**config.mk**
```make
export PLATFORM = ihp-sg13g2
export DESIGN_NAME = sksa_fault_ctrl
export DESIGN_NICKNAME = d
export VERILOG_FILES = /design/src/rtl/sksa_pkg.sv /design/src/rtl/nibble_add4.sv /design/src/rtl/sksa_fault_ctrl.sv
export SDC_FILE = /design/constraint.sdc
export NUM_CORES = 1
export LEC_CHECK = 0
export ABC_CLOCK_PERIOD_IN_PS = 3860
export BUFFER_PORTS_ARGS = -buffer_cell sg13g2_buf_2
export CORE_MARGIN = 22
export CORE_UTILIZATION = 47
export DETAILED_ROUTE_END_ITERATION = 12
export GPL_ROUTABILITY_DRIVEN = 0
export GPL_TIMING_DRIVEN = 1
export PLACE_DENSITY = 0.78
export SYNTH_ARGS = -nofsm -noshare
export SYNTH_HDL_FRONTEND = slang
export SYNTH_SLANG_ARGS = --single-unit
```
**constraint.sdc**
```tcl
create_clock -name clk -period 3.86 [get_ports clk]
set_clock_uncertainty 0.05 [all_clocks]
set_input_delay 0 -clock clk [delete_from_list [all_inputs] [get_ports clk]]
set_output_delay 0 -clock clk [all_outputs]
set_load 0.01 [all_outputs]
```
**src/rtl/sksa_pkg.sv**
```systemverilog
// Shared types and constants for the sparse Kogge-Stone adder fault controller.
package sksa_pkg;

  typedef enum logic [1:0] {IDLE, DRIVE, CHECK, DONE} sksa_state_e;

  localparam int unsigned NIB_W = 4;
  localparam int unsigned N_NIB = 4;

  // Position of each adder carry tap in the captured tap vector
  localparam logic [1:0] TAP_C4   = 2'd0;
  localparam logic [1:0] TAP_C8   = 2'd1;
  localparam logic [1:0] TAP_C12  = 2'd2;
  localparam logic [1:0] TAP_COUT = 2'd3;

endpackage

```
**src/rtl/nibble_add4.sv**
```systemverilog
// Nibble-wide reference adder; reused once per CHECK cycle by the controller.
module nibble_add4
  import sksa_pkg::*;
(
  input  logic [NIB_W-1:0] a_i,
  input  logic [NIB_W-1:0] b_i,
  input  logic             cin_i,
  output logic [NIB_W-1:0] s_o,
  output logic             cout_o
);

  logic [NIB_W:0] sum;

  always_comb begin
    sum    = {1'b0, a_i} + {1'b0, b_i} + {{NIB_W{1'b0}}, cin_i};
    s_o    = sum[NIB_W-1:0];
    cout_o = sum[NIB_W];
  end

endmodule

```
**src/rtl/sksa_fault_ctrl.sv**
```systemverilog
// Drives the sparse adder, checks its sum and carry taps nibble by nibble against a
// reference adder, retries on mismatch and falls back to the reference result.
module sksa_fault_ctrl
  import sksa_pkg::*;
#(
  parameter int unsigned SETTLE_CYC   = 1,
  parameter int unsigned MAX_RETRY    = 2,
  parameter bit          STICKY_FAULT = 1'b1
) (
  input  logic                     clk,
  input  logic                     rst,
  input  logic                     req_valid,
  output logic                     req_ready,
  input  logic [NIB_W*N_NIB-1:0]   req_a,
  input  logic [NIB_W*N_NIB-1:0]   req_b,
  input  logic                     req_cin,
  output logic [NIB_W*N_NIB-1:0]   add_a,
  output logic [NIB_W*N_NIB-1:0]   add_b,
  output logic                     add_cin,
  input  logic [NIB_W*N_NIB-1:0]   add_s,
  input  logic                     add_c4,
  input  logic                     add_c8,
  input  logic                     add_c12,
  input  logic                     add_cout,
  output logic                     rsp_valid,
  input  logic                     rsp_ready,
  output logic [NIB_W*N_NIB-1:0]   rsp_s,
  output logic                     rsp_cout,
  output logic                     rsp_fault,
  output logic [1:0]               rsp_retries,
  output logic [N_NIB-1:0]         fault_map,
  input  logic                     fault_clr
);

  localparam int unsigned W = NIB_W * N_NIB;

  sksa_state_e state_q, state_d;

  logic [W-1:0]     a_q, b_q, cap_s_q, ref_s_q, rsp_s_q;
  logic             cin_q, bypass_q, ref_c_q, rsp_cout_q, rsp_fault_q;
  logic [3:0]       settle_q;
  logic [1:0]       nib_q, retry_q;
  logic [N_NIB-1:0] mism_q, cap_tap_q, fault_map_q, fault_map_d;

  logic [3:0]       idx;
  logic [NIB_W-1:0] ref_nib_s;
  logic             ref_cin, ref_nib_c, nib_mism;
  logic [N_NIB-1:0] mism_all;
  logic [W-1:0]     ref_s_all;
  logic             last_nib, settle_done, use_bypass, retry_ok, retry_go, fail_set;

  assign idx         = {nib_q, 2'b00};
  assign ref_cin     = (nib_q == 2'd0) ? cin_q : ref_c_q;
  assign last_nib    = (nib_q == 2'd3);
  assign settle_done = (settle_q == 4'(SETTLE_CYC - 1));
  assign use_bypass  = STICKY_FAULT && (fault_map_q != '0);
  assign retry_ok    = (retry_q < 2'(MAX_RETRY));

  nibble_add4 u_ref (
    .a_i    (a_q[idx +: NIB_W]),
    .b_i    (b_q[idx +: NIB_W]),
    .cin_i  (ref_cin),
    .s_o    (ref_nib_s),
    .cout_o (ref_nib_c)
  );

  // Fold the nibble under check into the running results so the final CHECK edge
  // can decide on the complete mismatch vector and reference sum.
  always_comb begin
    nib_mism       = (cap_s_q[idx +: NIB_W] != ref_nib_s) || (cap_tap_q[nib_q] != ref_nib_c);
    mism_all       = mism_q;
    mism_all[nib_q] = mism_q[nib_q] | nib_mism;
    ref_s_all      = ref_s_q;
    ref_s_all[idx +: NIB_W] = ref_nib_s;
  end

  assign retry_go = (state_q == CHECK) && last_nib && !bypass_q && (mism_all != '0) && retry_ok;
  assign fail_set = (state_q == CHECK) && last_nib && !bypass_q && (mism_all != '0) && !retry_ok;

  // Clear drops old flags; a coincident set still records the newly flagged lanes.
  always_comb begin
    fault_map_d = fault_clr ? '0 : fault_map_q;
    if (fail_set) fault_map_d = fault_map_d | mism_all;
  end

  always_ff @(posedge clk) begin
    if (rst) state_q <= IDLE;
    else     state_q <= state_d;
  end

  always_comb begin
    state_d = state_q;
    unique case (state_q)
      IDLE:  if (req_valid) state_d = use_bypass ? CHECK : DRIVE;
      DRIVE: if (settle_done) state_d = CHECK;
      CHECK: if (last_nib) state_d = retry_go ? DRIVE : DONE;
      DONE:  if (rsp_ready) state_d = IDLE;
      default: state_d = IDLE;
    endcase
  end

  always_ff @(posedge clk) begin
    if (rst) begin
      a_q         <= '0;
      b_q         <= '0;
      cin_q       <= 1'b0;
      bypass_q    <= 1'b0;
      settle_q    <= '0;
      nib_q       <= '0;
      retry_q     <= '0;
      mism_q      <= '0;
      cap_s_q     <= '0;
      cap_tap_q   <= '0;
      ref_s_q     <= '0;
      ref_c_q     <= 1'b0;
      rsp_s_q     <= '0;
      rsp_cout_q  <= 1'b0;
      rsp_fault_q <= 1'b0;
      fault_map_q <= '0;
    end else begin
      fault_map_q <= fault_map_d;
      case (state_q)
        IDLE: begin
          if (req_valid) begin
            a_q      <= req_a;
            b_q      <= req_b;
            cin_q    <= req_cin;
            bypass_q <= use_bypass;
            mism_q   <= '0;
            retry_q  <= '0;
            settle_q <= '0;
            nib_q    <= '0;
          end
        end
        DRIVE: begin
          if (settle_done) begin
            cap_s_q             <= add_s;
            cap_tap_q[TAP_C4]   <= add_c4;
            cap_tap_q[TAP_C8]   <= add_c8;
            cap_tap_q[TAP_C12]  <= add_c12;
            cap_tap_q[TAP_COUT] <= add_cout;
            settle_q            <= '0;
            nib_q               <= '0;
          end else begin
            settle_q <= settle_q + 4'd1;
          end
        end
        CHECK: begin
          ref_s_q <= ref_s_all;
          ref_c_q <= ref_nib_c;
          mism_q  <= mism_all;
          nib_q   <= nib_q + 2'd1;
          if (retry_go) begin
            retry_q  <= retry_q + 2'd1;
            mism_q   <= '0;
            settle_q <= '0;
          end else if (last_nib) begin
            if (bypass_q || (mism_all != '0)) begin
              rsp_s_q     <= ref_s_all;
              rsp_cout_q  <= ref_nib_c;
              rsp_fault_q <= 1'b1;
            end else begin
              rsp_s_q     <= cap_s_q;
              rsp_cout_q  <= cap_tap_q[TAP_COUT];
              rsp_fault_q <= 1'b0;
            end
          end
        end
        default: ;
      endcase
    end
  end

  always_comb begin
    req_ready   = (state_q == IDLE);
    add_a       = '0;
    add_b       = '0;
    add_cin     = 1'b0;
    rsp_valid   = 1'b0;
    rsp_s       = '0;
    rsp_cout    = 1'b0;
    rsp_fault   = 1'b0;
    rsp_retries = '0;
    if (state_q == DRIVE) begin
      add_a   = a_q;
      add_b   = b_q;
      add_cin = cin_q;
    end
    if (state_q == DONE) begin
      rsp_valid   = 1'b1;
      rsp_s       = rsp_s_q;
      rsp_cout    = rsp_cout_q;
      rsp_fault   = rsp_fault_q;
      rsp_retries = retry_q;
    end
    fault_map = fault_map_q;
  end

endmodule

```
**ihp-sg13g2_excerpts/config.mk**
```make
# Some lines of ihp-sg13g2/config.mk
# A value set with ?= is a default, which the design's own settings replace.
export DONT_USE_CELLS += \
sg13g2_lgcp_1 \
sg13g2_sighold \
sg13g2_slgcp_1 \
sg13g2_dfrbp_2
export IO_PLACER_V ?= Metal2
export IO_PLACER_H ?= Metal3
export MIN_ROUTING_LAYER    ?= Metal2
export MAX_ROUTING_LAYER    ?= Metal5
```
**ihp-sg13g2_excerpts/tech.lef**
```lef
# Some lines of ihp-sg13g2/lef/sg13g2_tech.lef
LAYER Metal2
  TYPE ROUTING ;
  DIRECTION VERTICAL ;
  PITCH 0.48 ;
  WIDTH 0.20 ;
END Metal2
LAYER Metal3
  TYPE ROUTING ;
  DIRECTION HORIZONTAL ;
  PITCH 0.42 ;
  WIDTH 0.20 ;
END Metal3
LAYER Metal4
  TYPE ROUTING ;
  DIRECTION VERTICAL ;
  PITCH 0.48 ;
  WIDTH 0.20 ;
END Metal4
LAYER Metal5
  TYPE ROUTING ;
  DIRECTION HORIZONTAL ;
  PITCH 0.42 ;
  WIDTH 0.20 ;
END Metal5
# Some lines of ihp-sg13g2/lef/sg13g2_stdcell.lef
SITE CoreSite
  CLASS CORE ;
  SIZE 0.48 BY 3.78 ;
END CoreSite
```
**ihp-sg13g2_excerpts/setRC.tcl**
```tcl
# Some lines of ihp-sg13g2/setRC.tcl
# kohm/um and pF/um, for estimates until the routed wires are extracted.
set_layer_rc -layer Metal2 -resistance 2.53519E-03 -capacitance 1.69121E-04
set_layer_rc -layer Metal3 -resistance 1.54329E-03 -capacitance 1.82832E-04
set_layer_rc -layer Metal4 -resistance 6.31424E-04 -capacitance 1.66454E-04
set_layer_rc -layer Metal5 -resistance 6.84051E-04 -capacitance 8.57431E-05
set_wire_rc -signal -resistance 2.07259E-03 -capacitance 1.73072E-04
set_wire_rc -clock -resistance 2.48603E-03 -capacitance 1.44812E-04
```
**ihp-sg13g2_excerpts/cells.lib**
```liberty
/* Excerpt of the cell library that the flow read, with its values unchanged. It holds, for a
   selection of cell families, the type with the most instances after synthesis of run 1. It also
   covers part of the worst setup path after layout of run 1. Delay tables are given for some arcs
   of that path, cut to the rows and columns near its slews and loads. Of an arc's conditions, only
   those that set its delay on the path are kept. Everything else is left out. */
/* ihp-sg13g2/lib/sg13g2_stdcell_typ_1p20V_25C.lib */
library (sg13g2_stdcell_typ_1p20V_25C) {
  delay_model : table_lookup;
  capacitive_load_unit (1,pf);
  leakage_power_unit : "1pW";
  time_unit : "1ns";
  voltage_unit : "1V";
  input_threshold_pct_fall : 50;
  input_threshold_pct_rise : 50;
  nom_temperature : 25;
  nom_voltage : 1.2;
  output_threshold_pct_fall : 50;
  output_threshold_pct_rise : 50;
  slew_lower_threshold_pct_fall : 20;
  slew_lower_threshold_pct_rise : 20;
  slew_upper_threshold_pct_fall : 80;
  slew_upper_threshold_pct_rise : 80;
  operating_conditions (sg13g2_stdcell_typ_1p20V_25C) {
    process : 1;
    temperature : 25;
    voltage : 1.2;
  }
  lu_table_template (TIMING_DELAY_7x7ds1) {
    variable_1 : input_net_transition;
    variable_2 : total_output_net_capacitance;
  }
  cell (sg13g2_a21oi_1) {
    area : 9.072;
    cell_leakage_power : 114.477;
    pin (Y) {
      direction : "output";
      function : "!((A1*A2)+B1)";
    }
    pin (A1) {
      direction : "input";
      capacitance : 0.00301392;
    }
    pin (A2) {
      direction : "input";
      capacitance : 0.00304949;
    }
    pin (B1) {
      direction : "input";
      capacitance : 0.00287829;
    }
  }
  cell (sg13g2_a221oi_1) {
    area : 14.5152;
    pin (Y) {
      direction : "output";
      function : "!((A1*A2)+(B1*B2)+C1)";
      timing () {
        related_pin : "B2";
        timing_sense : negative_unate;
        timing_type : combinational;
        when : "(A1 * !A2 * B1 * !C1)";
        cell_rise (TIMING_DELAY_7x7ds1) {
          index_1 ("0.0186, 0.0966, 0.174");
          index_2 ("0.001, 0.0234");
          values ( \
            "0.107336, 0.3069", \
            "0.136267, 0.33759", \
            "0.157489, 0.364341" \
          );
        }
      }
    }
    pin (A1) {
      direction : "input";
      capacitance : 0.00296655;
    }
    pin (A2) {
      direction : "input";
      capacitance : 0.00300247;
    }
    pin (B1) {
      direction : "input";
      capacitance : 0.00292453;
    }
    pin (B2) {
      direction : "input";
      capacitance : 0.00302059;
    }
    pin (C1) {
      direction : "input";
      capacitance : 0.0028559;
    }
  }
  cell (sg13g2_and2_1) {
    area : 9.072;
    cell_leakage_power : 137.61;
    pin (X) {
      direction : "output";
      function : "(A*B)";
    }
    pin (A) {
      direction : "input";
      capacitance : 0.00254256;
    }
    pin (B) {
      direction : "input";
      capacitance : 0.00253612;
    }
  }
  cell (sg13g2_buf_1) {
    area : 7.2576;
    cell_leakage_power : 110.317;
    pin (X) {
      direction : "output";
      function : "A";
      timing () {
        related_pin : "A";
        timing_sense : positive_unate;
        timing_type : combinational;
        cell_rise (TIMING_DELAY_7x7ds1) {
          index_1 ("0.0186, 0.0966, 0.174, 0.3294");
          index_2 ("0.001, 0.0234, 0.039, 0.0648, 0.108, 0.18");
          values ( \
            "0.0497009, 0.115315, 0.158891, 0.230819, 0.350969, 0.551218", \
            "0.0829743, 0.149228, 0.192875, 0.26469, 0.385024, 0.585176", \
            "0.103788, 0.170779, 0.214343, 0.286279, 0.406452, 0.606907", \
            "0.132908, 0.202704, 0.246186, 0.317797, 0.437829, 0.63809" \
          );
        }
      }
    }
    pin (A) {
      direction : "input";
      capacitance : 0.00226339;
    }
  }
  cell (sg13g2_dfrbpq_1) {
    area : 48.9888;
    cell_leakage_power : 510.516;
    pin (Q) {
      direction : "output";
      function : "IQ";
    }
    pin (CLK) {
      direction : "input";
      capacitance : 0.00276968;
    }
    pin (D) {
      direction : "input";
      capacitance : 0.00141962;
    }
    pin (RESET_B) {
      direction : "input";
      capacitance : 0.00508666;
    }
    ff (IQ,IQN) {
      clear : "RESET_B'";
      clocked_on : "CLK";
      next_state : "D";
    }
  }
  cell (sg13g2_mux4_1) {
    area : 38.1024;
    pin (X) {
      direction : "output";
      function : "(A0*(!S0*!S1))+(A1*(S0*!S1))+(A2*(!S0*S1))+(A3*(S0*S1))";
      timing () {
        related_pin : "S0";
        timing_sense : negative_unate;
        timing_type : combinational;
        when : "(A2 * !A3 * S1)";
        cell_fall (TIMING_DELAY_7x7ds1) {
          index_1 ("0.174, 0.3294, 0.6408");
          index_2 ("0.001, 0.0234, 0.039");
          values ( \
            "0.259685, 0.3404, 0.380296", \
            "0.296848, 0.377372, 0.417106", \
            "0.352369, 0.433161, 0.472763" \
          );
        }
      }
    }
    pin (A0) {
      direction : "input";
      capacitance : 0.0027824;
    }
    pin (A1) {
      direction : "input";
      capacitance : 0.00275974;
    }
    pin (A2) {
      direction : "input";
      capacitance : 0.00278105;
    }
    pin (A3) {
      direction : "input";
      capacitance : 0.00284281;
    }
    pin (S0) {
      direction : "input";
      capacitance : 0.00824878;
    }
    pin (S1) {
      direction : "input";
      capacitance : 0.00501805;
    }
  }
  cell (sg13g2_nand2_1) {
    area : 7.2576;
    cell_leakage_power : 81.2456;
    pin (Y) {
      direction : "output";
      function : "!(A*B)";
    }
    pin (A) {
      direction : "input";
      capacitance : 0.00288593;
    }
    pin (B) {
      direction : "input";
      capacitance : 0.00297812;
    }
  }
  cell (sg13g2_xnor2_1) {
    area : 14.5152;
    pin (Y) {
      direction : "output";
      function : "!(A^B)";
      timing () {
        related_pin : "B";
        timing_sense : non_unate;
        timing_type : combinational;
        cell_rise (TIMING_DELAY_7x7ds1) {
          index_1 ("0.0186, 0.0966, 0.174");
          index_2 ("0.001, 0.0234, 0.039");
          values ( \
            "0.04714, 0.18021, 0.270233", \
            "0.0754391, 0.216223, 0.306536", \
            "0.0931871, 0.250497, 0.341779" \
          );
        }
      }
    }
    pin (A) {
      direction : "input";
      capacitance : 0.00562179;
    }
    pin (B) {
      direction : "input";
      capacitance : 0.00508831;
    }
  }
}
```
Word level (Yosys, flattened, before mapping)

Cells that the tools add are included.

Add/sub/neg operators: 6
Order comparisons: 3
Eq/ne operators: 11
Shift operators: 5
Multiplexer cells: 40
Bitwise gates (word level): 3
Reductions and logical operators: 25

Operators by type and width:

| operator                                                               | number |
|---|---|
| 16-bit 2-to-1 mux                                                      | 4 |
| 16-bit by 5-bit variable part select with 4-bit output                 | 3 |
| 4-bit 2-to-1 mux                                                       | 6 |
| 2-bit 2-to-1 mux                                                       | 10 |
| 16-bit bitwise mux                                                     | 1 |
| 4-bit by 6-bit variable shift with 16-bit output, first input constant | 1 |
| 4-bit by 6-bit variable part select with 16-bit output                 | 1 |
| 4-bit one-hot mux with 3 select lines                                  | 1 |
| 3-bit AND reduction                                                    | 4 |
| 1-bit 2-to-1 mux                                                       | 10 |
| 2-bit != test, second input constant                                   | 5 |
| 2-bit one-hot mux with 4 select lines                                  | 1 |
| 4-bit one-hot mux with 2 select lines                                  | 1 |
| 4-bit nonzero test                                                     | 2 |
| 2-bit equality test, second input constant                             | 3 |
| 1-bit logical AND                                                      | 6 |
| 4-bit negator with 6-bit output                                        | 1 |
| 2-bit one-hot mux with 3 select lines                                  | 1 |
| 2-bit AND reduction                                                    | 3 |
| 4-bit by 4-bit adder with 5-bit output                                 | 1 |
| 5-bit by 1-bit adder with 5-bit output                                 | 1 |
| 2-bit by 1-bit adder with 2-bit output, second input constant          | 2 |
| 4-bit by 1-bit adder with 4-bit output, second input constant          | 1 |
| 1-bit binary-select mux with 2-bit select                              | 2 |
| 19 further kinds                                                       | 22 |

Register bits: 107
Output and inout port bits: 59
Word-level logic and storage cells: 110

Logic depth before layout (Yosys ltp)

Gate-level depths: netlist of run 1.

Word-level depth: 13
Depth in mapped cells: 14

Modules after synthesis

Synthesis of run 1 repeated with hierarchy kept, for this count alone.

Cells, all modules: 691
Area total of the unflattened synthesis: 11076.6 um2

By module, submodules not included:

| module          | times used | cells an instance | area each (um2) | seq. area each (um2) |
|---|---|---|---|---|
| sksa_fault_ctrl | 1          | 670               | 10833.6         | 5241.8 |
| nibble_add4     | 1          | 21                | 243.1           | 0.0 |

Worst setup path before layout of run 1

OpenSTA, ideal clock, no wires.

Path kind: flip-flop to flip-flop
From: register nib_q[0]
To: register rsp_s_q[0]
Arrival: 1.838 ns
Data required time: 3.678 ns
Path slack: 1.840 ns
Cell stages (with the launch flop): 14
Path buffers: 4
Cells stage by stage: dfrbpq_1 > buf_16 > mux4_1 > xnor2_1 > xnor2_1 > xnor2_1 > nor2_1 > nand4_1 > buf_2 > or4_1 > buf_8 > buf_16 > a22oi_1 > a221oi_1

Longest elaborated chain between the ends: 12
Elaborated cells on any way between the ends: 35
Those cells by class: add/sub (3); order compare (2); eq/ne (3); shift (5); mux (10); bitwise (2); reduce/logical (10)

RTL lines:

| what                                                                                 | line                                          | source |
|---|---|---|
| from (decl)                                                                          | sksa_fault_ctrl.sv:42                         | `logic [1:0] nib_q, retry_q;` |
| from (signal assigned)                                                               | sksa_fault_ctrl.sv:152                        | `nib_q <= nib_q + 2'd1;` |
| 16-bit by 5-bit variable part select with 4-bit output, or another cell as far along | sksa_fault_ctrl.sv:60                         | `.a_i (a_q[idx +: NIB_W]),` |
| 4-bit by 4-bit adder with 5-bit output or 1-bit 2-to-1 mux (tied branches)           | nibble_add4.sv:15, sksa_fault_ctrl.sv:53      |  |
| 5-bit by 1-bit adder with 5-bit output                                               | nibble_add4.sv:15                             | `sum = {1'b0, a_i} + {1'b0, b_i} + {{NIB_W{1'b0}}, cin_i};` |
| 4-bit != test or 1-bit != test (tied branches)                                       | sksa_fault_ctrl.sv:70                         | `nib_mism = (cap_s_q[idx +: NIB_W] != ref_nib_s) \|\| (cap_tap_q[nib_q] != ref_nib_c);` |
| 1-bit logical OR                                                                     | sksa_fault_ctrl.sv:70                         |  |
| 1-bit bitwise OR                                                                     | sksa_fault_ctrl.sv:72                         | `mism_all[nib_q] = mism_q[nib_q] \| nib_mism;` |
| 4-bit bitwise mux                                                                    | sksa_fault_ctrl.sv:72                         |  |
| 4-bit nonzero test                                                                   | sksa_fault_ctrl.sv:77, sksa_fault_ctrl.sv:158 |  |
| 1-bit logical AND (2 in a row)                                                       | sksa_fault_ctrl.sv:77                         | `assign retry_go = (state_q == CHECK) && last_nib && !bypass_q && (mism_all != '0) && retry_ok;` |
| 1-bit NOT (no line)                                                                  | n/a                                           |  |
| 3-bit AND reduction (no line)                                                        | n/a                                           |  |
| to (signal assigned)                                                                 | sksa_fault_ctrl.sv:159                        | `rsp_s_q <= ref_s_all;` |
| to (signal assigned)                                                                 | sksa_fault_ctrl.sv:163                        | `rsp_s_q <= cap_s_q;` |
| to (decl)                                                                            | sksa_fault_ctrl.sv:39                         | `logic [W-1:0] a_q, b_q, cap_s_q, ref_s_q, rsp_s_q;` |

Several ways; a longest one is shown, not always the timed one. The select of a mux whose other input is x is not followed.
A chain may end at the register's enable or synchronous reset.

Final worst setup path of run 1

Ends and elaborated chain as after synthesis.

The excerpt's cells in the synthesized netlist of run 1

Cells by type:

| cell             | number | area of all instances (um2) |
|---|---|---|
| nand2_1          | 160    | 1161.2 |
| dfrbpq_1         | 107    | 5241.8 |
| a21oi_1          | 81     | 734.8 |
| buf_1            | 47     | 341.1 |
| and2_1           | 45     | 408.2 |
| a221oi_1         | 18     | 261.3 |
| mux4_1           | 14     | 533.4 |
| xnor2_1          | 10     | 145.2 |
| other types (26) | 268    | 2635.5 |
| all cells        | 750    | 11462.5 |

Slew, load and delay along the final worst setup path of run 1

Extracted parasitics: loads include the wires, and delays are computed at the effective capacitance, not at the whole load.

Path kind: flip-flop to flip-flop
Launch clock arrival: 0.2959 ns

Arc by arc:

| cell     | timing arc | edge in and out | wire delay to the input (ns) | input slew (ns) | fanout | output load (pF) | cell delay (ns) | output arrival (ns) |
|---|---|---|---|---|---|---|---|---|
| dfrbpq_1 | CLK -> Q   | rise -> rise    | 0.0000                       | 0.0312          | 6      | 0.0575           | 0.3218          | 0.6177 |
| buf_1    | A -> X     | rise -> rise    | 0.0005                       | 0.2368          | 8      | 0.0571           | 0.2772          | 0.8954 |
| buf_1    | A -> X     | rise -> rise    | 0.0009                       | 0.2373          | 6      | 0.0750           | 0.3267          | 1.2229 |
| mux4_1   | S0 -> X    | rise -> fall    | 0.0007                       | 0.3090          | 3      | 0.0127           | 0.3338          | 1.5574 |
| xnor2_1  | B -> Y     | fall -> rise    | 0.0001                       | 0.0717          | 2      | 0.0148           | 0.1514          | 1.7090 |
| xor2_1   | A -> X     | rise -> rise    | 0.0002                       | 0.1506          | 2      | 0.0121           | 0.1920          | 1.9013 |
| xor2_1   | B -> X     | rise -> rise    | 0.0001                       | 0.1312          | 8      | 0.0380           | 0.3301          | 2.2315 |
| or4_1    | C -> X     | rise -> rise    | 0.0006                       | 0.3418          | 6      | 0.0260           | 0.2480          | 2.4800 |
| buf_1    | A -> X     | rise -> rise    | 0.0003                       | 0.1138          | 6      | 0.0266           | 0.1626          | 2.6430 |
| buf_1    | A -> X     | rise -> rise    | 0.0003                       | 0.1146          | 8      | 0.0359           | 0.1891          | 2.8324 |
| a22oi_1  | A2 -> Y    | rise -> fall    | 0.0002                       | 0.1519          | 1      | 0.0056           | 0.1159          | 2.9485 |
| a221oi_1 | B2 -> Y    | fall -> rise    | 0.0001                       | 0.0767          | 1      | 0.0029           | 0.1462          | 3.0947 |

Arrival: 3.0948 ns
Data required time: 3.9685 ns
Path slack: 0.8737 ns

==> results of run 1 <==
==> worst paths after layout <==
kind                            startpoint                        to  slack [ns]  cells after the start
hold reg to reg   rsp_s_q[13]$_SDFFE_PP0P_  rsp_s_q[13]$_SDFFE_PP0P_        0.24                      2
setup reg to reg     nib_q[0]$_SDFFE_PP0P_   rsp_s_q[0]$_SDFFE_PP0P_        0.87                     11
hold / removal                    req_a[5]       a_q[5]$_SDFFE_PP0P_        0.20                      4
setup / recovery     nib_q[0]$_SDFFE_PP0P_   rsp_s_q[0]$_SDFFE_PP0P_        0.87                     11
==> where the power goes <==
group | internal, mW | switching [mW] | total (mW)
clock | 0.624 | 0.325 | 0.950
sequential | 1.56 | 0.0306 | 1.59
combinational | 0.164 | 0.225 | 0.389
==> synthesized netlist by cell type (7+ instances only) <==
| cell | count | area [um2] |
|---|---|---|
| mux4_1 | 14 | 533 |
| nand4_1 | 7 | 76.2 |
| nand2_1 | 160 | 1160 |
| inv_1 | 38 | 207 |
| a21oi_1 | 81 | 735 |
| buf_1 | 47 | 341 |
| o21ai_1 | 40 | 363 |
| nor4_1 | 7 | 76.2 |
| and2_1 | 45 | 408 |
| nand2b_1 | 11 | 99.8 |
| nor2_1 | 40 | 290 |
| dfrbpq_1 | 107 | 5240 |
| a22oi_1 | 22 | 239 |
| a221oi_1 | 18 | 261 |
| xnor2_1 | 10 | 145 |
| or2_1 | 7 | 63.5 |
| mux2_1 | 9 | 163 |
| nand3_1 | 10 | 90.7 |
| nor3_1 | 30 | 272 |
| nor2b_1 | 8 | 72.6 |
==> layer usage <==
metal,vias up,part of all wire [%]
Metal1,3169,-
Metal2,2818,53
Metal3,238,42
Metal4,2,4.5
Metal5,-,0.0072
==> state kept, by name, indices dropped and copies added (netlist names), 16 cells and up <==
register and cells:
rsp_s_q 16, a_q 16, cap_s_q 16, b_q 16, ref_s_q 16
==> worst reg2reg max path: stages, from the launching register on <==
cell and delay, ns:
dfrbpq_1 0.32, buf_1 0.28, buf_1 0.33, mux4_1 0.33, xnor2_1 0.15, xor2_1 0.19
xor2_1 0.33, or4_1 0.25, buf_1 0.16, buf_1 0.19, a22oi_1 0.12, a221oi_1 0.15
==> timing repair <==
action / in CTS / in global routing
endpoints found under the hold margin: 62 / 0
hold buffers: 57 / 0
gates resized for setup: 0 / 0
==> cell families (layout without fill, tap and decap cells) <==
group | Yosys count | count (layout) | synth area share (%)
other cells | 1 | 107 | 0.0633
buf+inv | 97 | 299 | 6.96
simple gates | 343 | 343 | 25.0
mux | 23 | 23 | 6.08
compound gates | 167 | 167 | 14.6
xor+xnor | 12 | 12 | 1.52
flops | 107 | 107 | 45.7
==> stage by stage <==
step | hold WS [ns] | instances | utilization, % | power, mW
after global placement | 0.123 | 979 | 54.5 | 1.94
final | 0.199 | 1058 | 61.5 | 2.93
after floorplan | 0.0558 | 856 | - | 1.85
after CTS | 0.169 | 1058 | 61.5 | 2.93
after global routing | 0.183 | 1058 | 61.5 | 3.03
after detailed placement | 0.125 | 979 | 54.5 | 1.95
==> layout make-up <==
type,instances,area [um2]
multi-input combinational,545,5420
clock inverter,5,27.2
timing repair buffer,239,2460
fill,1243,9300
clock buffer,17,749
tie,107,777
sequential,107,5240
inverter,38,207
==> summary.md, run 1 <==
| Metric | Value |
|---|---|
| Core area | `0.0242 mm2` |
| Worst-Margin Slew | `~0.53 ns` |
| CP Capture Type | `flip-flop` |
| Crit-path cells | `buf_1, buf_1, mux4_1, xnor2_1, xor2_1, xor2_1, or4_1, buf_1, buf_1, a22oi_1, a221oi_1` |
| Synth Flop Type | `dfrbpq_1` |
| DRT iter0 DRCs | `329` |
| Setup TNS | `0 ns` |
| Cell with the largest stage delay on the worst path | `buf_1` |
| Total track usage | `under 10%` |
| Final WL | `between 20000 and 30000 um` |
| Die area | `~0.040 mm2` |
| Initial antenna violation count | `0` |
| Placement Setup Slack | `0.949 ns` |
| Startpoint Class | `flip-flop` |
| Proportion of layout cells with a drive suffix above 1 | `a little over an eighth` |
| GR Layer Usage Metal4 | `less than 1%` |
| Num CTS Buffers | `17` |
| Clock Tree Buf Depth | `2` |
| Post-DP HPWL | `around 21000 um` |
| DRC violations left | `0` |
| Flops & latches, synth | `about 110` |
| Yosys warns | `1` |
| Fin area | `between 0.01 and 0.015 mm2` |
| Initial core utilization | `47.4%` |
| Worst Path Buf+Inv | `4` |
| Largest fanout on the critical path | `8` |
| Setup Buffers After CTS | `0` |
| CTS Sinks | `around 110` |
| CTS tree | `done` |
| Commonest cells after routing, fill and taps aside | `nand2_1, buf_2, dfrbpq_1, tiehi, a21oi_1` |
| Max IR drop VDD | `8.88 mV` |
| Worst-Skew Late Latency | `roughly 0.30 ns` |
| Routed Antenna Nets | `0` |
| Pins over their fanout limit | `1` |
| N_taps | `0` |
| Number of port buffers | `116` |
| Metal3 usage | `14.3%` |
| Root Driver | `buf_8` |
| Tmin final | `approximately 3 ns` |
| Arr. time, crit path | `around 3.1 ns` |
| Crit path largest cell delay | `between 0.3 and 0.4 ns` |
| Leak | `approximately 670 nW` |
| Layout Nets | `roughly 1.1k` |
| Post-Syn Instances | `750` |
| Metal4 Routed Length | `about 1300 um` |
| WL/cell | `between 20 and 30 um` |
| Clk slew on worst S/H paths | `0.03 ns` |
| Drt via density | `between 5 and 6` |
| Hold WC Path Type | `in -> reg` |
| Dpl cell area | `~0.013 mm2` |
| Total congestion overflow | `0` |
| Top Usage Layer GRT | `Metal2` |
| P&R area growth vs syn | `29.8%` |
| F_max | `335 MHz` |
| Failing checks | `fanout limit` |
| Critical path required time | `between 3 and 4 ns` |
| Setup ws final | `0.874 ns` |
| DRT Metal2 WL | `14700 um` |
| Commonest non-fill, non-tap cell in the layout | `nand2_1` |
| I/O pins | `between 100 and 150` |
| N_diodes | `0` |
| Worst slew margin | `between 70% and 80%` |
| Metal2 usage | `around a quarter` |
| Final hold vios | `0` |
| Synth cell types | `34` |
| Endpoints failing setup | `0` |
| Post-Syn Area | `~0.011 mm2` |
| Cell family with most CP delay | `buffers and inverters` |
| Most used cell, CP | `buf_1` |
| Die Span X | `~200 um` |
| Sequential fraction of the synthesis area | `45.7%` |
| Mean Syn Cell Area | `roughly 15 um2` |
| TritonRoute pass-1 iters | `5` |
| Die height | `~200 um` |
| Wire length of the first global-routing pass | `around 43000 um` |
| Setup CP Type | `reg -> reg` |
| Pin count of the biggest net entering global routing | `17` |
| Cell Pwr Density | `about 200 mW/mm2` |
| Fin crit share | `between 70% and 80%` |
| WL Metal3 | `approximately 12000 um` |
| Final Max Slew Viols | `0` |
| Unrepaired setup endpoints after global routing | `no` |
| Vias after detailed routing | `roughly 6.2k` |
| Max Cap Viol | `0` |
| Site Rows | `between 40 and 50` |
| Status | `complete, but fails checks` |
| Vias in the first global route | `6199` |
| Htree depth | `4` |
(Power assumes the default switching activity.)
==> inputs of run 2 (changes only) <==
--- a/config.mk
+++ b/config.mk
@@ -5,14 +5,15 @@
 export SDC_FILE = /design/constraint.sdc
 export NUM_CORES = 1
 export LEC_CHECK = 0
-export ABC_CLOCK_PERIOD_IN_PS = 3860
+export ABC_AREA = 1
+export ABC_CLOCK_PERIOD_IN_PS = 2500
 export BUFFER_PORTS_ARGS = -buffer_cell sg13g2_buf_2
 export CORE_MARGIN = 22
 export CORE_UTILIZATION = 47
 export DETAILED_ROUTE_END_ITERATION = 12
 export GPL_ROUTABILITY_DRIVEN = 0
 export GPL_TIMING_DRIVEN = 1
-export PLACE_DENSITY = 0.78
+export PLACE_DENSITY = 0.81
 export SYNTH_ARGS = -nofsm -noshare
 export SYNTH_HDL_FRONTEND = slang
 export SYNTH_SLANG_ARGS = --single-unit
==> constraint.sdc (replaced) <==
create_clock -name clk -period 2.5 [get_ports clk]
set_clock_uncertainty 0.05 [all_clocks]
set_input_delay 0 -clock clk [delete_from_list [all_inputs] [get_ports clk]]
set_output_delay 0 -clock clk [all_outputs]
set_load 0.01 [all_outputs]
==> summary.md, run 2 <==
| Metric | Value |
|---|---|
| Flops & latches, synth | `107 (unchanged)` |
| Internal | `4.73 mW (+100%)` |
| Worst Path Buf+Inv | `4 (unchanged)` |
| Cell Pwr Density | `441 mW/mm2 (+120%)` |
| Mean Syn Cell Area | `13.8 um2 (-10%)` |
| Final hold vios | `0 (unchanged)` |
| Sequential fraction of the synthesis area | `45.8% (about the same)` |
| Synth top area share | `45.8% (about the same)` |
| CP Capture Type | `flip-flop` |
| Placement Setup Slack | `-0.0586 ns (-1.01 ns)` |
| Number of port buffers | `116 (unchanged)` |
| Total congestion overflow | `0 (unchanged)` |
| Cell with the largest stage delay on the worst path | `dfrbpq_2` |
| Clock network power share | `21.4% (-11 points)` |
| Metal2 usage | `24.7% (+0.43 points)` |
| Largest family of logic cells by synthesized area | `simple AND/OR/NAND/NOR gates` |
| Fin crit share | `104% (+27 points)` |
| Post-DP HPWL | `19700 um (-5.3%)` |
| Simple-gate area share of the yosys netlist | `25.0% (about the same)` |
| Compound-Gate Fraction of Synth Area | `17.5% (+2.8 points)` |
| Die area | `0.0401 mm2 (about the same)` |
| Layout Utilization | `64.0% (+2.4 points)` |
| TritonRoute pass-1 iters | `5 (unchanged)` |
| Worst-Skew Late Latency | `0.30 ns (about the same)` |
| Fin area | `0.0155 mm2 (+4.0%)` |
| Pins over their fanout limit | `1 (unchanged)` |
| CTS tree | `done` |
| Clock Tree Buf Depth | `2 (unchanged)` |
| Crit path largest cell delay | `0.24 ns (-0.09 ns)` |
| Top Usage Layer GRT | `Metal2` |
| Max IR drop VDD | `9.19 mV (+3.5%)` |
| Worst slew margin | `86.2% (+7.3 points)` |
| Startpoint Class | `flip-flop` |
| Largest fanout on the critical path | `8 (unchanged)` |
| Die Span X | `200 um (about the same)` |
| Post-Syn Instances | `833 (+11%)` |
| Most used cell, CP | `nand2_2` |
| N_diodes | `0 (unchanged)` |
| Initial antenna violation count | `0 (unchanged)` |
| I/O pins | `117 (unchanged)` |
| Setup CP Type | `reg -> reg` |
| Ranking of synthesized cells by area | `dfrbpq_1, a21oi_1, o21ai_1, nor2_1, nand2_1` |
| Post-synthesis mux area share | `0% (-6.1 points)` |
| N_taps | `0 (unchanged)` |
| Cell family with most CP delay | `simple AND/OR/NAND/NOR gates` |
| Root Driver | `buf_8` |
| Drt via density | `5.67 (-3.7%)` |
| Failing checks | `fanout limit, setup timing` |
| Proportion of layout cells with a drive suffix above 1 | `19.9% (+6.9 points)` |
| Critical path required time | `2.63 ns (-1.34 ns)` |
| Vias after detailed routing | `6774 (+8.8%)` |
| GR Layer Usage Metal4 | `0.712% (+0.40 points)` |
| Clk slew on worst S/H paths | `0.03 ns (about the same)` |
| Synth top cells by count | `a21oi_1, inv_1, dfrbpq_1, nor2_1, nand2_1` |
| Final Max Slew Viols | `0 (unchanged)` |
| Hold WC Path Type | `in -> reg` |
| Routed Antenna Nets | `0 (unchanged)` |
| Initial core utilization | `47.4% (about the same)` |
| Commonest cells after routing, fill and taps aside | `buf_2, inv_1, a21oi_1` |
| Yosys warns | `1 (unchanged)` |
| Multi-input logic area | `0.00503 mm2 (-7.1%)` |
| Dpl cell area | `0.0133 mm2 (+1.3%)` |
| Metal3 usage | `12.8% (-1.4 points)` |
| Layout Nets | `1250 (+12%)` |
| Unrepaired setup endpoints after global routing | `yes` |
| Die height | `200 um (about the same)` |
| WL/cell | `23.6 um (-10%)` |
| Site Rows | `41 (unchanged)` |
| Wire length of the first global-routing pass | `41400 um (-2.9%)` |
| Htree depth | `4 (unchanged)` |
| P&R area growth vs syn | `35.0%` |
| Cell taking the most area after synthesis | `dfrbpq_1` |
| Core area | `0.0242 mm2 (unchanged)` |
| Seq pwr share | `45.1% (-9.3 points)` |
| Pin count of the biggest net entering global routing | `17 (unchanged)` |
| Arr. time, crit path | `2.74 ns (-0.35 ns)` |
| F_max | `383 MHz (+14%)` |
| CTS Sinks | `107 (unchanged)` |
| Setup ws final | `-0.109 ns (-0.982 ns)` |
| Synth Flop Type | `dfrbpq_1` |
| Tmin final | `2.61 ns (-0.378 ns)` |
| Leak | `661 nW (-1.6%)` |
| Register area | `0.00525 mm2 (about the same)` |
| Sw Ratio | `30.7% (+11 points)` |
| Total track usage | `9.18% (-0.22 points)` |
| Commonest non-fill, non-tap cell in the layout | `buf_2` |
| Endpoints failing setup | `27 (+27)` |
| DRC violations left | `0 (unchanged)` |
| Count of non-filler cells in the finished layout | `1195 (+13%)` |
| Worst-Margin Slew | `0.347 ns (-0.182 ns)` |
| Comb power frac | `33.6% (+20 points)` |
| Setup TNS | `-2.05 ns (-2.05 ns)` |
| Synth cell types | `34 (unchanged)` |
| Num CTS Buffers | `17 (unchanged)` |
| Crit-path cells | `inv_4, nor2_2, nand2_2, nand2_2, nor2_2, xnor2_1, nand2b_2, nand3_1, nand3_1, nand2_2, nor2b_2, nand3_1, buf_2, nor3_2, nor2_2, nor2_2, nand2_2, nand3_1, nand2_2, buf_8, buf_8, nand2_1, nand2_1, nor2_1` |
| XOR/XNOR Fraction of Synth Area | `0.507% (-1.0 points)` |
| Final WL | `28200 um (+1.6%)` |
| DRT iter0 DRCs | `485 (+47%)` |
| Max Cap Viol | `0 (unchanged)` |
| Post-Place Cells | `1083 (+11%)` |
| Vias in the first global route | `6205 (+0.097%)` |
| Status | `complete, but fails checks` |
| Switching Power | `2.09 mW (+260%)` |
| Fill cells | `1175 (-5.5%)` |
| Post-Syn Area | `0.0115 mm2 (about the same)` |
==> run 2: cell count changes after synthesis, moves of 14 or more <==
cell / before / now
nor2b_1: 8 / 23
and2_1: 45 / 6
nor3_2: 0 / 17
a21oi_1: 81 / 112
mux4_1: 14 / 0
nand2_1: 160 / 99
nor3_1: 30 / 4
nand2_2: 0 / 22
nand3_1: 10 / 31
o21ai_1: 40 / 90
nor2_1: 40 / 107
inv_1: 38 / 112
a221oi_1: 18 / 3
==> run 2: layout make-up <==
type / count / area share (%)
flip-flops and latches: 107 / 33.9
repair buffers: 289 / 19.3
clock inverters: 5 / 0.176
inverters: 117 / 4.21
clock buffers: 17 / 4.84
multi-input cells: 553 / 32.5
tie cells: 107 / 5.02
==> run 2: what timing repair did <==
item / 4_1_cts / 5_1_grt
hold buffers: 59 / 0
pin swaps: 1 / 27
cloned: 0 / 0
resized for setup: 3 / 36
setup buffers: 2 / 29
setup endpoints to repair: 22 / 28
endpoints found under the hold margin: 62 / 0
==> run 2: stage by stage <==
| stage | hold WS (ns) | power [mW] |
|---|---|---|
| finish | 0.0461 | 6.82 |
| detailed placement | 0.120 | 5.01 |
| CTS | 0.0273 | 6.56 |
| global route | 0.0806 | 7.14 |
| global placement | 0.116 | 4.96 |
| floorplan | 0.0495 | 4.42 |
==> run 2: worst min-delay path, cell delays in order <==
cell     delay, ns
buf_2         0.06
inv_1         0.04
a22oi_1       0.05
and2_1        0.09
a21oi_1       0.08
nor2_1        0.04
==> run 2: power groups by stage <==
stage                     clock (mW)  sequential (mW)  combinational [mW]
after floorplan                    0             2.98                1.43
after global placement             0             3.08                1.88
after detailed placement           0             3.09                1.92
after CTS                       1.48             3.07                2.01
after global routing            1.53             3.11                2.50
final                           1.46             3.07                2.29
==> run 2: path summary, 6_finish.rpt <==
check,start,end,slack [ns],cells after the start
hold / removal,rsp_ready,state_q[0]$_SDFFE_PP0P_,0.05,6
setup / recovery,nib_q[1]$_SDFFE_PP0P_,rsp_s_q[5]$_SDFFE_PP0P_,-0.11,24
setup reg to reg,nib_q[1]$_SDFFE_PP0P_,rsp_s_q[5]$_SDFFE_PP0P_,-0.11,24
hold reg to reg,rsp_fault_q$_SDFFE_PP0P_,rsp_fault_q$_SDFFE_PP0P_,0.26,2
==> run 2: logic make-up after synthesis <==
family                 count (synthesis)
AO/OA/AOI/OAI                        216
flip-flops                           107
XOR/XNOR                               4
AND/OR/NAND/NOR                      333
buffers and inverters                172
other                                  1
==> run 2: layer usage <==
metal,vias up,wire length (um)
Metal1,3370,-
Metal2,3040,15100
Metal3,358,10800
Metal4,6,2240
Metal5,-,30
==> inputs of run 3 (changes only) <==
==> constraint.sdc (replaced) <==
create_clock -name clk -period 2.5 [get_ports clk]
set_clock_uncertainty 0.05 [all_clocks]
set_input_delay 0.375 -clock clk [delete_from_list [all_inputs] [get_ports clk]]
set_output_delay 0.375 -clock clk [all_outputs]
set_load 0.01 [all_outputs]
==> summary.md, run 3 (synthesized netlist as in run 2, its figures left out) <==
| Metric | Value |
|---|---|
| Hold WC Path Type | `in -> reg` |
| Fin area | `0.0147 mm2 (-5.1%)` |
| Drt via density | `5.43 (-4.2%)` |
| Root Driver | `buf_8` |
| Number of port buffers | `116 (unchanged)` |
| Htree depth | `4 (unchanged)` |
| Startpoint Class | `flip-flop` |
| N_taps | `0 (unchanged)` |
| Commonest non-fill, non-tap cell in the layout | `buf_2` |
| Initial antenna violation count | `0 (unchanged)` |
| Most used cell, CP | `nor2_2` |
| Routed Antenna Nets | `0 (unchanged)` |
| CP Capture Type | `flip-flop` |
| WL/cell | `22.3 um (-5.5%)` |
| Layout Utilization | `60.7% (-3.3 points)` |
| Die height | `200 um (unchanged)` |
| Cell with the largest stage delay on the worst path | `dfrbpq_2` |
| Status | `complete, but fails checks` |
| Site Rows | `41 (unchanged)` |
| Leak | `682 nW (+3.2%)` |
| Max Cap Viol | `0 (unchanged)` |
| F_max | `397 MHz (+3.6%)` |
| Worst slew margin | `83.7% (-2.5 points)` |
| Post-DP HPWL | `20000 um (+1.6%)` |
| Final hold vios | `0 (unchanged)` |
| Unrepaired setup endpoints after global routing | `yes` |
| Commonest cells after routing, fill and taps aside | `buf_2, inv_1, a21oi_1` |
| Fin crit share | `101% (-3.7 points)` |
| Setup ws final | `-0.0173 ns (+0.0914 ns)` |
| Clock Tree Buf Depth | `2 (unchanged)` |
| Core area | `0.0242 mm2 (unchanged)` |
| Initial core utilization | `47.4% (unchanged)` |
| Failing checks | `fanout limit, setup timing` |
| WL Metal3 | `10300 um (-4.6%)` |
| Wire length of the first global-routing pass | `37700 um (-8.7%)` |
| DRT iter0 DRCs | `347 (-28%)` |
| Tmin final | `2.52 ns (-0.0914 ns)` |
| Fill cells | `1278 (+8.8%)` |
| Critical path required time | `2.64 ns (about the same)` |
| Clk slew on worst S/H paths | `0.03 ns (about the same)` |
| P&R area growth vs syn | `28.1%` |
| Total congestion overflow | `0 (unchanged)` |
| Worst-Skew Late Latency | `0.31 ns (about the same)` |
| CTS tree | `done` |
| Largest fanout on the critical path | `8 (unchanged)` |
| Hold buffers post-CTS | `0 (-100%)` |
| Crit-path cells | `buf_2, nor2_2, buf_2, buf_8, a22oi_1, inv_1, a221oi_1, nand2b_2, nand2_2, nor2_2, nor2b_2, nand3_1, buf_4, nor3_2, nor2_2, nor2_2, nand2_2, nand3_1, nand2_2, buf_8, buf_16, nand2_1, nand2_2, nor2_2` |
| Vias after detailed routing | `6179 (-8.8%)` |
| Metal4 Routed Length | `1410 um (-37%)` |
| I/O pins | `117 (unchanged)` |
| Die Span X | `200 um (unchanged)` |
| Layout Nets | `1193 (-4.6%)` |
| Num CTS Buffers | `17 (unchanged)` |
| Pin count of the biggest net entering global routing | `17 (unchanged)` |
| Final WL | `25300 um (-10%)` |
| Dpl cell area | `0.0134 mm2 (+0.41%)` |
| Crit path largest cell delay | `0.24 ns (about the same)` |
| Setup CP Type | `reg -> reg` |
| Total track usage | `8.31% (-0.87 points)` |
| N_diodes | `0 (unchanged)` |
| TritonRoute pass-1 iters | `4 (-1)` |
| DRT Metal2 WL | `13600 um (-9.9%)` |
| Cell Pwr Density | `455 mW/mm2 (+3.3%)` |
| Pins over their fanout limit | `1 (unchanged)` |
| Arr. time, crit path | `2.65 ns (-0.09 ns)` |
| Endpoints failing setup | `14 (-48%)` |
| Vias in the first global route | `5835 (-6.0%)` |
| Die area | `0.0401 mm2 (unchanged)` |
| DRC violations left | `0 (unchanged)` |
| Max IR drop VDD | `9.13 mV (-0.59%)` |
| CTS Sinks | `107 (unchanged)` |
| Proportion of layout cells with a drive suffix above 1 | `23.0% (+3.1 points)` |
| Final Max Slew Viols | `0 (unchanged)` |
| Worst-Margin Slew | `0.409 ns (+0.0622 ns)` |
[run 3: area by class of cell]
type / instances / area (um2) / area share, %
sequential: 107 / 5250 / 35.7
multi-input combinational: 553 / 5100 / 34.7
timing repair buffer: 232 / 2130 / 14.5
clock buffer: 17 / 749 / 5.11
tie: 107 / 777 / 5.29
inverter: 117 / 653 / 4.45
clock inverter: 5 / 27.2 / 0.185
[run 3: per-layer routing]
layer / global-route usage [%] / share of wire [%]
Metal2: 21.6 / 54
Metal3: 12.6 / 41
Metal4: 0.124 / 5.6
Metal5: 0 / 0.12
[run 3: power by group]
| group | switching, mW | total [mW] | internal [mW] |
|---|---|---|---|
| clock | 0.486 | 1.45 | 0.965 |
| combinational | 1.34 | 2.16 | 0.824 |
| sequential | 0.200 | 3.07 | 2.87 |
[run 3: timing repair]
action | 4_1_cts | 5_1_grt
setup buffers | 3 | 27
setup endpoints to repair | 20 | 30
pin swaps | 1 | 47
gates resized for setup | 1 | 61
[run 3: metrics by stage]
| stage | TNS, ns | hold WS (ns) | total power [mW] | instances | setup WS (ns) |
|---|---|---|---|---|---|
| detailed placement | -0.522 | 0.239 | 5.04 | 1087 | -0.0498 |
| global placement | 0 | 0.235 | 4.98 | 1087 | 0.0725 |
| floorplan | 0 | 0.219 | 4.42 | 939 | 0.262 |
| global route | -3.40 | 0.164 | 7.04 | 1138 | -0.148 |
| CTS | 0 | 0.159 | 6.51 | 1112 | 0.00675 |
| finish | -0.0912 | 0.186 | 6.68 | 1138 | -0.0173 |
[run 3: worst paths after layout]
check,from,to,slack (ns),depth (start not counted)
max,nib_q[1]$_SDFFE_PP0P_,rsp_cout_q$_SDFFE_PP0P_,-0.02,24
min,add_s[3],cap_s_q[3]$_SDFFE_PP0P_,0.19,3
max reg2reg,nib_q[1]$_SDFFE_PP0P_,rsp_cout_q$_SDFFE_PP0P_,-0.02,24
min reg2reg,rsp_fault_q$_SDFFE_PP0P_,rsp_fault_q$_SDFFE_PP0P_,0.25,2
[run 3: critical path, delay by kind of cell, from the launching register on]
family,cells,cell delay (ns)
AOI/OAI and AO/OA,2,0.24
buffers and inverters,7,0.67
DFF,1,0.24
and+or+nand+nor,15,1.19
